==> src/rtl/game_pkg.sv <==
// rtl/game_pkg.sv - shared game-flow types and background-state encodings
// Purpose: state enum for the game flow FSM and the 2-bit bgState codes that
//          the background renderer decodes.
// Ports:   none (package).
package game_pkg;

    typedef enum logic [2:0] {
        WELCOME,
        PLAY,
        HIT_PAUSE,
        GAME_OVER,
        WIN
    } game_state_t;

    localparam logic [1:0] BG_WELCOME  = 2'b00;
    localparam logic [1:0] BG_PLAY     = 2'b01;
    localparam logic [1:0] BG_GAMEOVER = 2'b10;
    localparam logic [1:0] BG_WIN      = 2'b11;

    localparam int TIMER_W = 10;

    // The hit pause is still "play" from the renderer's point of view.
    function automatic logic [1:0] bg_of(game_state_t s);
        case (s)
            PLAY, HIT_PAUSE: bg_of = BG_PLAY;
            GAME_OVER:       bg_of = BG_GAMEOVER;
            WIN:             bg_of = BG_WIN;
            default:         bg_of = BG_WELCOME;
        endcase
    endfunction

endpackage

==> src/rtl/game_state_ctrl_if.sv <==
// rtl/game_state_ctrl_if.sv - event inputs and display outputs of the game flow controller
// Purpose: bundles the frame/key/gameplay event inputs and the renderer-facing
//          outputs of game_state_ctrl.
// Ports:   master drives startOfFrame, startKey, playerHit, levelCleared, timeUp
//          and observes bgState, lives, level, levelStart, freeze; slave is the
//          controller side.
interface game_state_ctrl_if;
    logic       startOfFrame;
    logic       startKey;
    logic       playerHit;
    logic       levelCleared;
    logic       timeUp;
    logic [1:0] bgState;
    logic [2:0] lives;
    logic [2:0] level;
    logic       levelStart;
    logic       freeze;

    modport master (
        output startOfFrame, startKey, playerHit, levelCleared, timeUp,
        input  bgState, lives, level, levelStart, freeze
    );

    modport slave (
        input  startOfFrame, startKey, playerHit, levelCleared, timeUp,
        output bgState, lives, level, levelStart, freeze
    );
endinterface

==> src/rtl/game_state_ctrl_frame_timer.sv <==
// rtl/game_state_ctrl_frame_timer.sv - saturating frame counter with terminal-count detect
// Purpose: counts enable pulses (video frames); done_o flags the enable pulse
//          that arrives while the count equals the terminal value.
// Ports:   clk, resetN (async active-low), clr_i (sync clear, wins over en_i),
//          en_i (count enable), tc_i (terminal count), done_o.
module frame_timer
    import game_pkg::*;
(
    input  logic               clk,
    input  logic               resetN,
    input  logic               clr_i,
    input  logic               en_i,
    input  logic [TIMER_W-1:0] tc_i,
    output logic               done_o
);

    logic [TIMER_W-1:0] cnt_q;
    logic [TIMER_W-1:0] cnt_d;

    always_comb begin
        cnt_d = cnt_q;
        if (clr_i) begin
            cnt_d = '0;
        end else if (en_i && (cnt_q != {TIMER_W{1'b1}})) begin
            cnt_d = cnt_q + 1'b1;
        end
    end

    always_ff @(posedge clk or negedge resetN) begin
        if (!resetN) begin
            cnt_q <= '0;
        end else begin
            cnt_q <= cnt_d;
        end
    end

    assign done_o = en_i && (cnt_q == tc_i);

endmodule

==> src/rtl/game_state_ctrl.sv <==
// rtl/game_state_ctrl.sv - game flow FSM: welcome, play, hit pause, game over, win
// Purpose: sequences the game, tracks lives and level, pulses levelStart for
//          object spawners and freezes motion outside active play.
// Ports:   clk, resetN (async active-low), gs (slave): startOfFrame, startKey,
//          playerHit, levelCleared, timeUp in; bgState, lives, level,
//          levelStart, freeze out (all registered).
module game_state_ctrl
    import game_pkg::*;
#(
    parameter int INIT_LIVES        = 3,
    parameter int NUM_LEVELS        = 4,
    parameter int HIT_PAUSE_FRAMES  = 60,
    parameter int END_SCREEN_FRAMES = 180
) (
    input  logic              clk,
    input  logic              resetN,
    game_state_ctrl_if.slave  gs
);

    game_state_t        state_q, state_d;
    logic [2:0]         lives_q, lives_d;
    logic [2:0]         level_q, level_d;
    logic [1:0]         bg_q;
    logic               freeze_q;
    logic               level_start_q;
    logic               ls_req;
    // Holds 1 once the key has been seen released; resetting it to 0 means a
    // key held through reset cannot start a game until released and pressed.
    logic               key_rel_q;
    logic               key_rise;
    logic               tmr_clr;
    logic               tmr_done;
    logic [TIMER_W-1:0] tmr_tc;

    assign key_rise = gs.startKey & key_rel_q;

    always_comb begin
        state_d = state_q;
        lives_d = lives_q;
        level_d = level_q;
        ls_req  = 1'b0;
        case (state_q)
            WELCOME: begin
                if (key_rise) begin
                    state_d = PLAY;
                    lives_d = 3'(INIT_LIVES);
                    level_d = 3'd0;
                    ls_req  = 1'b1;
                end
            end
            PLAY: begin
                if (gs.levelCleared) begin
                    if (level_q == 3'(NUM_LEVELS - 1)) begin
                        state_d = WIN;
                    end else begin
                        level_d = level_q + 3'd1;
                        ls_req  = 1'b1;
                    end
                end else if (gs.playerHit || gs.timeUp) begin
                    lives_d = lives_q - 3'd1;
                    state_d = (lives_q > 3'd1) ? HIT_PAUSE : GAME_OVER;
                end
            end
            HIT_PAUSE: begin
                if (tmr_done) begin
                    state_d = PLAY;
                    ls_req  = 1'b1;
                end
            end
            GAME_OVER, WIN: begin
                if (key_rise || tmr_done) begin
                    state_d = WELCOME;
                end
            end
            default: state_d = WELCOME;
        endcase
    end

    // Counter only runs in the timed states and restarts on every state entry.
    assign tmr_clr = (state_d != state_q) || (state_q == WELCOME) || (state_q == PLAY);
    assign tmr_tc  = (state_q == HIT_PAUSE) ? TIMER_W'(HIT_PAUSE_FRAMES - 1)
                                            : TIMER_W'(END_SCREEN_FRAMES - 1);

    frame_timer u_frame_timer (
        .clk    (clk),
        .resetN (resetN),
        .clr_i  (tmr_clr),
        .en_i   (gs.startOfFrame),
        .tc_i   (tmr_tc),
        .done_o (tmr_done)
    );

    always_ff @(posedge clk or negedge resetN) begin
        if (!resetN) begin
            state_q       <= WELCOME;
            lives_q       <= 3'(INIT_LIVES);
            level_q       <= 3'd0;
            bg_q          <= BG_WELCOME;
            freeze_q      <= 1'b1;
            level_start_q <= 1'b0;
            key_rel_q     <= 1'b0;
        end else begin
            state_q       <= state_d;
            lives_q       <= lives_d;
            level_q       <= level_d;
            bg_q          <= bg_of(state_d);
            freeze_q      <= (state_d != PLAY);
            // Back-to-back requests collapse so levelStart is never two cycles wide.
            level_start_q <= ls_req & ~level_start_q;
            key_rel_q     <= ~gs.startKey;
        end
    end

    assign gs.bgState    = bg_q;
    assign gs.lives      = lives_q;
    assign gs.level      = level_q;
    assign gs.levelStart = level_start_q;
    assign gs.freeze     = freeze_q;

endmodule

==> src/flat_wrapper.sv <==
// flat-port wrapper written by rule: the top's interface ports become plain ports
module game_state_ctrl_flat import game_pkg::*;
#(
    parameter int INIT_LIVES        = 3,
    parameter int NUM_LEVELS        = 4,
    parameter int HIT_PAUSE_FRAMES  = 60,
    parameter int END_SCREEN_FRAMES = 180
)
  (clk, resetN, gs_startOfFrame, gs_startKey, gs_playerHit, gs_levelCleared, gs_timeUp, gs_bgState, gs_lives, gs_level, gs_levelStart, gs_freeze);
  game_state_ctrl_if gs_i ();
  input  logic clk;
  input  logic resetN;
  input wire logic [$bits(gs_i.startOfFrame)-1:0] gs_startOfFrame;
  input wire logic [$bits(gs_i.startKey)-1:0] gs_startKey;
  input wire logic [$bits(gs_i.playerHit)-1:0] gs_playerHit;
  input wire logic [$bits(gs_i.levelCleared)-1:0] gs_levelCleared;
  input wire logic [$bits(gs_i.timeUp)-1:0] gs_timeUp;
  output wire logic [$bits(gs_i.bgState)-1:0] gs_bgState;
  output wire logic [$bits(gs_i.lives)-1:0] gs_lives;
  output wire logic [$bits(gs_i.level)-1:0] gs_level;
  output wire logic [$bits(gs_i.levelStart)-1:0] gs_levelStart;
  output wire logic [$bits(gs_i.freeze)-1:0] gs_freeze;
  assign gs_i.startOfFrame = gs_startOfFrame;
  assign gs_i.startKey = gs_startKey;
  assign gs_i.playerHit = gs_playerHit;
  assign gs_i.levelCleared = gs_levelCleared;
  assign gs_i.timeUp = gs_timeUp;
  assign gs_bgState = gs_i.bgState;
  assign gs_lives = gs_i.lives;
  assign gs_level = gs_i.level;
  assign gs_levelStart = gs_i.levelStart;
  assign gs_freeze = gs_i.freeze;
  game_state_ctrl #(.INIT_LIVES(INIT_LIVES), .NUM_LEVELS(NUM_LEVELS), .HIT_PAUSE_FRAMES(HIT_PAUSE_FRAMES), .END_SCREEN_FRAMES(END_SCREEN_FRAMES)) u_core (.clk(clk), .resetN(resetN), .gs(gs_i));
endmodule
==> config.mk <==
export PLATFORM = ihp-sg13g2
export DESIGN_NAME = game_state_ctrl_flat
export DESIGN_NICKNAME = d
export VERILOG_FILES = /design/src/rtl/game_pkg.sv /design/src/rtl/game_state_ctrl_if.sv /design/src/rtl/game_state_ctrl_frame_timer.sv /design/src/rtl/game_state_ctrl.sv /design/src/flat_wrapper.sv
export SDC_FILE = /design/constraint.sdc
export NUM_CORES = 1
export LEC_CHECK = 0
export BUFFER_PORTS_ARGS = -buffer_cell sg13g2_buf_2
export CORE_MARGIN = 17
export CORE_UTILIZATION = 40
export CTS_BUF_LIST = sg13g2_buf_4 sg13g2_buf_8 sg13g2_buf_16
export DETAILED_ROUTE_END_ITERATION = 6
export SYNTH_ARGS = -nofsm -noshare
export SYNTH_HDL_FRONTEND = slang
export SYNTH_SLANG_ARGS = --single-unit
==> constraint.sdc <==
create_clock -name clk -period 2.88 [get_ports clk]
set_input_delay 0.576 -clock clk [delete_from_list [all_inputs] [get_ports clk]]
set_output_delay 0.576 -clock clk [all_outputs]
set_load 0.01 [all_outputs]
==> reports/results.txt, run 1 <==
Relative max-transition margin = 0.8024
P_int = 714.8 µW
Final Power = 951.8 µW
# hold bufs at CTS = 0
Endpoint class of the critical path = register
WS Path Type = in2reg
Startpoint types = input port
Gp weighted congestion = 0.4534
FMAX = 0.6335 GHz
Vias per Instance = 6.145
Hold Slack = 0.2886 ns
Run status = complete, no violations
Syn_nets = 155
R2R cell count = 6
RR Startpoint = u_core.u_frame_timer.cnt_q[0]$_DFFE_PN0P_
Final Hold Viols = 0
Iter 0 DRT Violations = 52
Syn-to-layout area delta = 9.091%
Seq/Total Area, Yosys = 0.4992
Tapcells = 0
Post-Syn Area = 2355 µm²
CP max stage delay = 0.43 ns
Worst r2r dst = u_core.u_frame_timer.cnt_q[0]$_DFFE_PN0P_
Die Width = 110.7 µm
Sequential share of power = 0.625
Worst EP required = 2.95 ns
Nets = 181
Min Tclk post-route = 1.578 ns
Total number of vias = 1057
Post-Layout Cell Count = 172
DRC violations left = 0
Setup_tns = 0 ns
Row Count = 19
Net Sw Frac = 0.2488
R2R setup slack = 1.48 ns
PostCTS Resize Cnt = 0
Syn avg cell area = 15.91 µm²
Skew-Pair Late Insertion Delay = 0.19 ns
Layout cell share with drive strength beyond 1 = 0.1512
Cell taking the most area after synthesis = dfrbpq_1
Critical Path AT = 1.65 ns
Post-synthesis register bit count = 24
Maximum buffer depth of the clock tree = 2
GRT overflow = 0
Post-Syn Instances = 148
Worst vdd ir = 1.238 mV
CTS tree = done
Finished Core Util = 0.4687
Htree depth = 2
CTS clk-pin slew, worst paths = 0.04 ns
Finish-stage setup viols = 0
Clk pwr share = 0.142
Root buf cell = buf_4
P_sw = 236.8 µW
Postcts setup bufs = 0
Hold Path Class = reg2reg
Die ar. = 12260 µm²
Leading post-synthesis cells by cell area = dfrbpq_1 (50%), nor2_1 (5.5%), a21oi_1 (4.2%), o21ai_1 (4.2%), inv_1 (3.7%)
Ant. Diodes = 0
Number of port buffers = 16
Initial core utilization = 0.4297
Synth warn = 1
Slowest-stage cell, CP = nor4_1
Largest net degree at the start of global routing = 9
Leak Pwr = 193.1 nW
Post-Route Skew = 0.002601 ns
Placed Instances = 167
Core Area = 5481 µm²
CTS sink cnt = 24
First-pass GRT wire length = 6328 µm
Synth top area share = 0.4992
Worst setup startpoint = gs_startKey
Period utilization = 0.5481
MaxCap Viol Count = 0
Worst setup path endpoint = u_core.gs.bgState[1]$_DFF_PN0_
Combinational power share = 0.233
Power density cells = 370.5 nW/µm²
Crit-path cells = buf_2 > nand2_1 > nor4_1 > a221oi_1 > nor2b_1 > and2_1 > o21ai_1
CP max FO = 6
RSZ-0062 raised after global routing = false
Worst-Margin Slew = 0.4954 ns
Dpl hpwl = 2891 µm
DRT antenna net count = 0
GR Util All Layers = 0.04589
Pins Over Slew Limit = 0
Initial antenna violation count = 0
Avg WL per Cell = 21.76 µm
Inserted Clock Buffers = 5
WL final = 3742 µm
Vias in the first global route = 1087
Drt pass-1 iters = 5
Die Ht = 110.7 µm
Num ports = 17
Max-fanout violation count = 0
Synth cell types = 29
==> through the flow <==
stage,worst slack [ns],area [µm²]
floorplan,1.452,2355
global placement,1.289,2497
detailed placement,1.142,2497
CTS,1.345,2569
global route,1.213,2569
finish,1.302,2569
==> flip-flops by register name (all words and copies together), names as in the netlist <==
register	flops
u_core.gs.bgState	2
u_core.u_frame_timer.cnt_q	10
u_core.state_q	3
u_core.key_rel_q	1
u_core.gs.levelStart	1
u_core.gs.lives	3
u_core.gs.freeze	1
u_core.gs.level	3
==> layer usage <==
metal,wire (µm),global-route usage
Metal4,15,0
Metal5,0,0
Metal3,1742,0.07600
Metal2,1985,0.1118
==> worst min path at each step <==
stage	startpoint	to	slack [ns]	cells past startpoint
6_report	u_core.gs.levelStart$_DFF_PN0_	u_core.gs.levelStart$_DFF_PN0_	0.29	1
3_5_place_dp	u_core.gs.levelStart$_DFF_PN0_	u_core.gs.levelStart$_DFF_PN0_	0.28	1
5_1_grt	u_core.gs.levelStart$_DFF_PN0_	u_core.gs.levelStart$_DFF_PN0_	0.31	1
2_1_floorplan	u_core.gs.levelStart$_DFF_PN0_	u_core.gs.levelStart$_DFF_PN0_	0.26	1
3_3_place_gp	u_core.gs.levelStart$_DFF_PN0_	u_core.gs.levelStart$_DFF_PN0_	0.29	1
4_1_cts	u_core.gs.levelStart$_DFF_PN0_	u_core.gs.levelStart$_DFF_PN0_	0.29	1
==> critical path: cells and delay by family <==
kind	cells	cell delay (ns)
buffers and inverters	1	0.06
AO/OA/AOI/OAI	2	0.23
AND/OR/NAND/NOR	4	0.79
==> area by class of cell <==
| cell class | instances | area, µm² |
|---|---|---|
| clock buffer | 5 | 72.58 |
| fill | 328 | 2912 |
| inverter | 16 | 87.09 |
| multi-input combinational | 105 | 1045 |
| sequential | 24 | 1176 |
| timing repair buffer | 22 | 188.7 |
==> layout by cell type (no fill, tap or decap), drive strengths merged <==
cell    synthesis  final
nand2b          3      3
nand3           7      7
and2            5      5
a21o            1      1
and3            1      1
nor2b           5      5
o21ai          11     11
xnor2           3      3
nand3b          2      2
a221oi          1      1
nor3            2      2
a22oi           1      1
xor2            4      4
dfrbpq         24     24
or4             3      3
or2             4      4
mux2            4      4
nand2           9      9
nand4           3      3
buf             3     27
nor2           18     18
inv            16     16
nor4            6      6
a21oi          12     12
==> synthesized netlist by cell type (all sizes together) <==
library cell,number
o21ai,11
nor4,6
or2,4
nand4,3
nand3,7
dfrbpq,24
a21o,1
xnor2,3
nor2b,5
a22oi,1
nor3,2
xor2,4
mux2,4
a21oi,12
buf,3
inv,16
a221oi,1
nor2,18
nand2b,3
nand3b,2
and2,5
or4,3
and3,1
nand2,9
==> kinds of logic after synthesis <==
logic type / after synthesis / synth area share
flip-flops: 24 / 0.4992
AND/OR/NAND/NOR: 68 / 0.2627
AO/OA/AOI/OAI: 26 / 0.1071
multiplexers: 4 / 0.03082
buffers and inverters: 19 / 0.05701
XOR/XNOR: 7 / 0.04314
==> power by group through the flow <==
stage,sequential (mW),clock (mW),combinational [mW]
4_1_cts,0.595,0.140,0.223
3_3_place_gp,0.598,0,0.216
6_report,0.595,0.135,0.222
3_5_place_dp,0.601,0,0.221
2_1_floorplan,0.593,0,0.158
5_1_grt,0.601,0.151,0.249
(Power assumes the default switching activity.)
==> run 2: changes to the inputs <==
- clock period: 2.88 -> 1.3 ns (I/O delays scaled with it)
==> run 2 against run 1 <==
Net effect: setup slack got worse by 1.2 ns; first-iteration DRC count down 31%; clock-buffer cell count stayed put; utilization up 1.8 points; final cell count is 4.7% higher; final area grew 3.7%.
==> reports/results.txt, run 2 (same netlist as run 1, synthesis figures left out) <==
Run status = complete, no violations
First-pass GRT wire length = 6256 µm
CP max FO = 4
Hold Slack = 0.1815 ns
Min Tclk post-route = 1.186 ns
# hold bufs at CTS = 0
Metal2 global-route usage = 0.1162
Endpoint class of the critical path = register
Max-fanout violation count = 0
Nets = 189
Iter 0 DRT Violations = 36
Setup_tns = 0 ns
Final Hold Viols = 0
Final Power = 2.131 mW
Worst setup startpoint = u_core.u_frame_timer.cnt_q[1]$_DFFE_PN0P_
Total number of vias = 1073
Worst setup path endpoint = u_core.u_frame_timer.cnt_q[6]$_DFFE_PN0P_
Pins Over Slew Limit = 0
R2R cell count = 6
MaxCap Viol Count = 0
Row Count = 19
Hold_sp = gs_startKey
WL final = 3834 µm
Initial core utilization = 0.4297
DRT antenna net count = 0
Post-Layout Cell Count = 180
GR Util All Layers = 0.04513
Inserted Clock Buffers = 5
Number of port buffers = 16
Worst EP required = 1.37 ns
Power density cells = 799.7 nW/µm²
GRT Max-Usage Layer = Metal2
Die ar. = 12260 µm²
Worst r2r dst = u_core.u_frame_timer.cnt_q[6]$_DFFE_PN0P_
Gp weighted congestion = 0.4532
Skew-Pair Late Insertion Delay = 0.19 ns
Htree depth = 2
Pre-CTS setup slack = 0.04371 ns
Hold Path Class = in2reg
Metal4 Track Usage GR = 0
Ant. Diodes = 0
Slowest-stage cell, CP = or4_1
Root buf cell = buf_4
Placed Instances = 174
Post-Layout Inst Area = 2665 µm²
FMAX = 0.8428 GHz
GR Util Metal3 = 0.07013
Finished Core Util = 0.4863
Syn-to-layout area delta = 13.17%
Finish-stage setup viols = 0
PnR worst setup slack = 0.1135 ns
Avg WL per Cell = 21.30 µm
DR WL Metal4 = 76 µm
CP max stage delay = 0.25 ns
Max FFs per register = 10
Leak Pwr = 188.0 nW
Dpl hpwl = 2974 µm
Post-DP Area = 2547 µm²
WS Path Type = reg2reg
Drt pass-1 iters = 4
Startpoint types = register
RR Startpoint = u_core.u_frame_timer.cnt_q[1]$_DFFE_PN0P_
Post-Route Skew = 0.003429 ns
Vias per Instance = 5.961
Worst vdd ir = 4.032 mV
Num ports = 17
Commonest non-fill, non-tap cells in the layout = dfrbpq_1 (20), nor2_1 (17), inv_1 (16), buf_2 (16), buf_1 (14)
DRC violations left = 0
Largest net degree at the start of global routing = 9
Critical Path AT = 1.26 ns
Tapcells = 0
CTS tree = done
Maximum buffer depth of the clock tree = 2
Layout cell share with drive strength beyond 1 = 0.1944
Initial antenna violation count = 0
Wl on Metal2 = 2098 µm
Worst-Margin Slew = 0.2359 ns
Top reg by flops = u_core.u_frame_timer.cnt_q
Commonest non-fill, non-tap cell in the layout = dfrbpq_1
Period utilization = 0.9127
Relative max-transition margin = 0.9059
WL Metal3 = 1659 µm
Die Width = 110.7 µm
Vias in the first global route = 1068
Die Ht = 110.7 µm
Crit-path cells = nand4_1 > or4_1 > a21o_1 > o21ai_1 > buf_1 > nor2_1
GRT overflow = 0
R2R setup slack = 0.11 ns
CTS sink cnt = 24
CTS clk-pin slew, worst paths = 0.04 ns
Core Area = 5481 µm²
## run 2: cell count changes in the layout (fill, tap and decap cells not counted), moves of 2 or more
cell,delta
buf_1,+8
dfrbpq_1,-4
dfrbpq_2,+4
nor4_1,-2
nor4_2,+2
## run 2: layout make-up
cell class                 instances  area [µm²]
multi-input combinational        105        1076
inverter                          16       87.09
timing repair buffer              30       246.8
sequential                        24        1183
clock buffer                       5       72.58
fill                             326        2816
## run 2: timing repair
item,in CTS,in global routing
hold endpoints to repair,0,0
setup buffers,0,1
setup endpoints to repair,0,12
resized for setup,0,9
## run 2: power breakdown
part           total (mW)  internal (mW)  switching [mW]
Clock               0.294          0.142           0.152
Combinational       0.524          0.243           0.281
Sequential           1.31           1.23          0.0857
## run 2: critical path: cells and delay by family, from the launching register on
kind                   cells  cell delay, ns
and+or+nand+nor            3            0.48
AOI/OAI and AO/OA          2            0.24
DFF                        1            0.20
buffers and inverters      1            0.16
## run 2: worst min-delay path by stage
stage                                          end  slack (ns)  cells after the start
global route            u_core.key_rel_q$_DFF_PN0_        0.17                      2
finish                  u_core.key_rel_q$_DFF_PN0_        0.18                      2
CTS                     u_core.key_rel_q$_DFF_PN0_        0.17                      2
detailed placement  u_core.gs.levelStart$_DFF_PN0_        0.26                      1
floorplan           u_core.gs.levelStart$_DFF_PN0_        0.26                      1
global placement    u_core.gs.levelStart$_DFF_PN0_        0.26                      1
## run 2: layer usage
| layer | part of all wire | vias up |
|---|---|---|
| Metal1 | - | 587 |
| Metal2 | 0.55 | 473 |
| Metal3 | 0.43 | 13 |
| Metal4 | 0.020 | 0 |
| Metal5 | 0 | - |
==> run 3: changes to the inputs <==
- clock period: 1.3 -> 1.1 ns (I/O delays scaled with it)
==> run 3 against run 2 <==
Net effect: clock power is 20% higher; via count rose by 13%; fmax increased by 0.21%; final area up 13%; largest power group unchanged; first-iteration DRC count rose by 110%; register-to-register slack got worse by 0.20 ns; sequential cell count did not move; hold slack got worse by 0.040 ns; non-clock buffer count up 33; the run now ends with setup timing unresolved.
==> reports/results.txt, run 3 (same netlist as run 1, synthesis figures left out) <==
Max-fanout violation count = 0
WL Metal3 = 1719 µm
GR Util Metal3 = 0.07541
Pre-CTS setup slack = -0.1191 ns
Total number of vias = 1208
FMAX = 0.8446 GHz
Vias in the first global route = 1184
DRT antenna net count = 0
First-pass GRT wire length = 7084 µm
Finish-stage setup viols = 15
WS Path Type = reg2reg
Failing checks = setup timing
Layout cell share with drive strength beyond 1 = 0.2582
CTS clk-pin slew, worst paths = 0.04 ns
Core Area = 5481 µm²
WL final = 4322 µm
Iter 0 DRT Violations = 74
Placed Instances = 196
GRT overflow = 0
Top reg by flops = u_core.u_frame_timer.cnt_q
RSZ-0062 raised after global routing = true
Die Width = 110.7 µm
Startpoint types = register
Power density cells = 904.9 nW/µm²
Die ar. = 12260 µm²
Critical Path AT = 1.25 ns
Post-Layout Cell Count = 213
Period utilization = 1.076
Initial core utilization = 0.4297
Final Hold Viols = 0
CP max FO = 4
Worst vdd ir = 5.593 mV
Worst-Margin Slew = 0.2327 ns
Skew-Pair Late Insertion Delay = 0.19 ns
P_int = 2.028 mW
Endpoint class of the critical path = register
Htree depth = 2
Combinational power share = 0.312
Die Ht = 110.7 µm
Nets = 222
Number of port buffers = 16
Sequential share of power = 0.559
Worst EP required = 1.16 ns
Syn-to-layout area delta = 27.81%
P_sw = 696.1 µW
Metal4 Track Usage GR = 0
Initial antenna violation count = 0
Post-Route Skew = 0.008792 ns
Wl on Metal2 = 2487 µm
Row Count = 19
Maximum buffer depth of the clock tree = 2
Dpl hpwl = 3220 µm
Inserted Clock Buffers = 5
MaxCap Viol Count = 0
# fillers = 313
Metal2 global-route usage = 0.1431
Final Power = 2.724 mW
Gp weighted congestion = 0.4454
Leak Pwr = 168.7 nW
GRT Max-Usage Layer = Metal2
Ant. Diodes = 0
Pins Over Slew Limit = 0
Clk pwr share = 0.129
Hold Path Class = in2reg
Commonest non-fill, non-tap cells in the layout = buf_1 (41), dfrbpq_1 (23), buf_2 (19), inv_1 (14), o21ai_1 (11)
PnR worst setup slack = -0.08396 ns
Run status = finished with violations
Tapcells = 0
Vias per Instance = 5.671
Root buf cell = buf_4
Largest net degree at the start of global routing = 9
GR Util All Layers = 0.05245
CTS tree = done
Avg WL per Cell = 20.29 µm
Drt pass-1 iters = 4
Net Sw Frac = 0.2555
DR WL Metal4 = 115 µm
Relative max-transition margin = 0.9072
Commonest non-fill, non-tap cell in the layout = buf_1
Min Tclk post-route = 1.184 ns
DRC violations left = 0
CTS sink cnt = 24
Max FFs per register = 10
Num ports = 17
# hold bufs at CTS = 0
==> run 3: cell count changes in the layout (fill, tap and decap cells not counted), moves of 2 or more <==
| cell | previous run | this run |
|---|---|---|
| buf_2 | 16 | 19 |
| nor2_1 | 17 | 8 |
| inv_1 | 16 | 14 |
| inv_2 | 0 | 2 |
| dfrbpq_2 | 4 | 1 |
| a21oi_1 | 11 | 9 |
| a21oi_2 | 1 | 3 |
| nor4_2 | 2 | 4 |
| dfrbpq_1 | 20 | 23 |
| nor2_2 | 1 | 10 |
| buf_4 | 5 | 7 |
| buf_1 | 14 | 41 |
| nor4_1 | 4 | 2 |
==> run 3: cell type report <==
| cell class | count | area [µm²] | share of cell area |
|---|---|---|---|
| Clock buffer | 5 | 72.58 | 0.02411 |
| Timing Repair Buffer | 63 | 522.5 | 0.1736 |
| Inverter | 16 | 90.72 | 0.03014 |
| Multi-Input combinational cell | 105 | 1147 | 0.3810 |
| Sequential cell | 24 | 1178 | 0.3912 |
==> run 3: critical path: stages, from the launching register on <==
cell and delay (ns):
dfrbpq_1 0.19, nand4_1 0.13, buf_4 0.12, or4_1 0.17, a21o_1 0.14, a21oi_2 0.10
and3_1 0.14, o21ai_1 0.06
==> run 3: power by group through the flow <==
stage | sequential, mW | combinational (mW) | clock, mW
finish | 1.52 | 0.851 | 0.352
global placement | 1.52 | 0.710 | 0
global route | 1.54 | 0.949 | 0.399
detailed placement | 1.53 | 0.730 | 0
floorplan | 1.55 | 0.413 | 0
CTS | 1.52 | 0.796 | 0.362
==> run 3: worst paths after layout <==
path                                                            from                                        end  slack (ns)  cells after the start
max                        u_core.u_frame_timer.cnt_q[5]$_DFFE_PN0P_             u_core.gs.bgState[0]$_DFF_PN0_       -0.08                      7
min                                                      gs_startKey                 u_core.key_rel_q$_DFF_PN0_        0.14                      2
max reg2reg                u_core.u_frame_timer.cnt_q[5]$_DFFE_PN0P_             u_core.gs.bgState[0]$_DFF_PN0_       -0.08                      7
min reg2reg                           u_core.gs.levelStart$_DFF_PN0_             u_core.gs.levelStart$_DFF_PN0_        0.26                      1
max in group asynchronous                                     resetN             u_core.gs.level[2]$_DFFE_PN0P_        0.53                      2
min in group asynchronous                                     resetN  u_core.u_frame_timer.cnt_q[9]$_DFFE_PN0P_        0.27                      1
==> run 3: stage by stage <==
stage | area (µm²) | hold slack, ns | TNS, ns | util
4_1_cts | 2923 | 0.1354 | -0.4222 | 0.5333
3_5_place_dp | 2725 | 0.2415 | -1.050 | 0.4972
6_report | 3010 | 0.1416 | -0.5371 | 0.5492
5_1_grt | 3010 | 0.1232 | -1.605 | 0.5492
2_1_floorplan | 2355 | 0.2636 | -0.01128 | -
3_3_place_gp | 2725 | 0.2396 | -0.2732 | 0.4972
==> run 3: repair_timing <==
action                     CTS  global route
pin swaps                   15            14
setup buffers                6             8
gates resized for setup     14            11
setup endpoints to repair   15            19
==> run 3: metal layers <==
metal,part of all wire,up-vias
Metal1,-,654
Metal4,0.027,0
Metal5,0,-
Metal2,0.58,537
Metal3,0.40,17
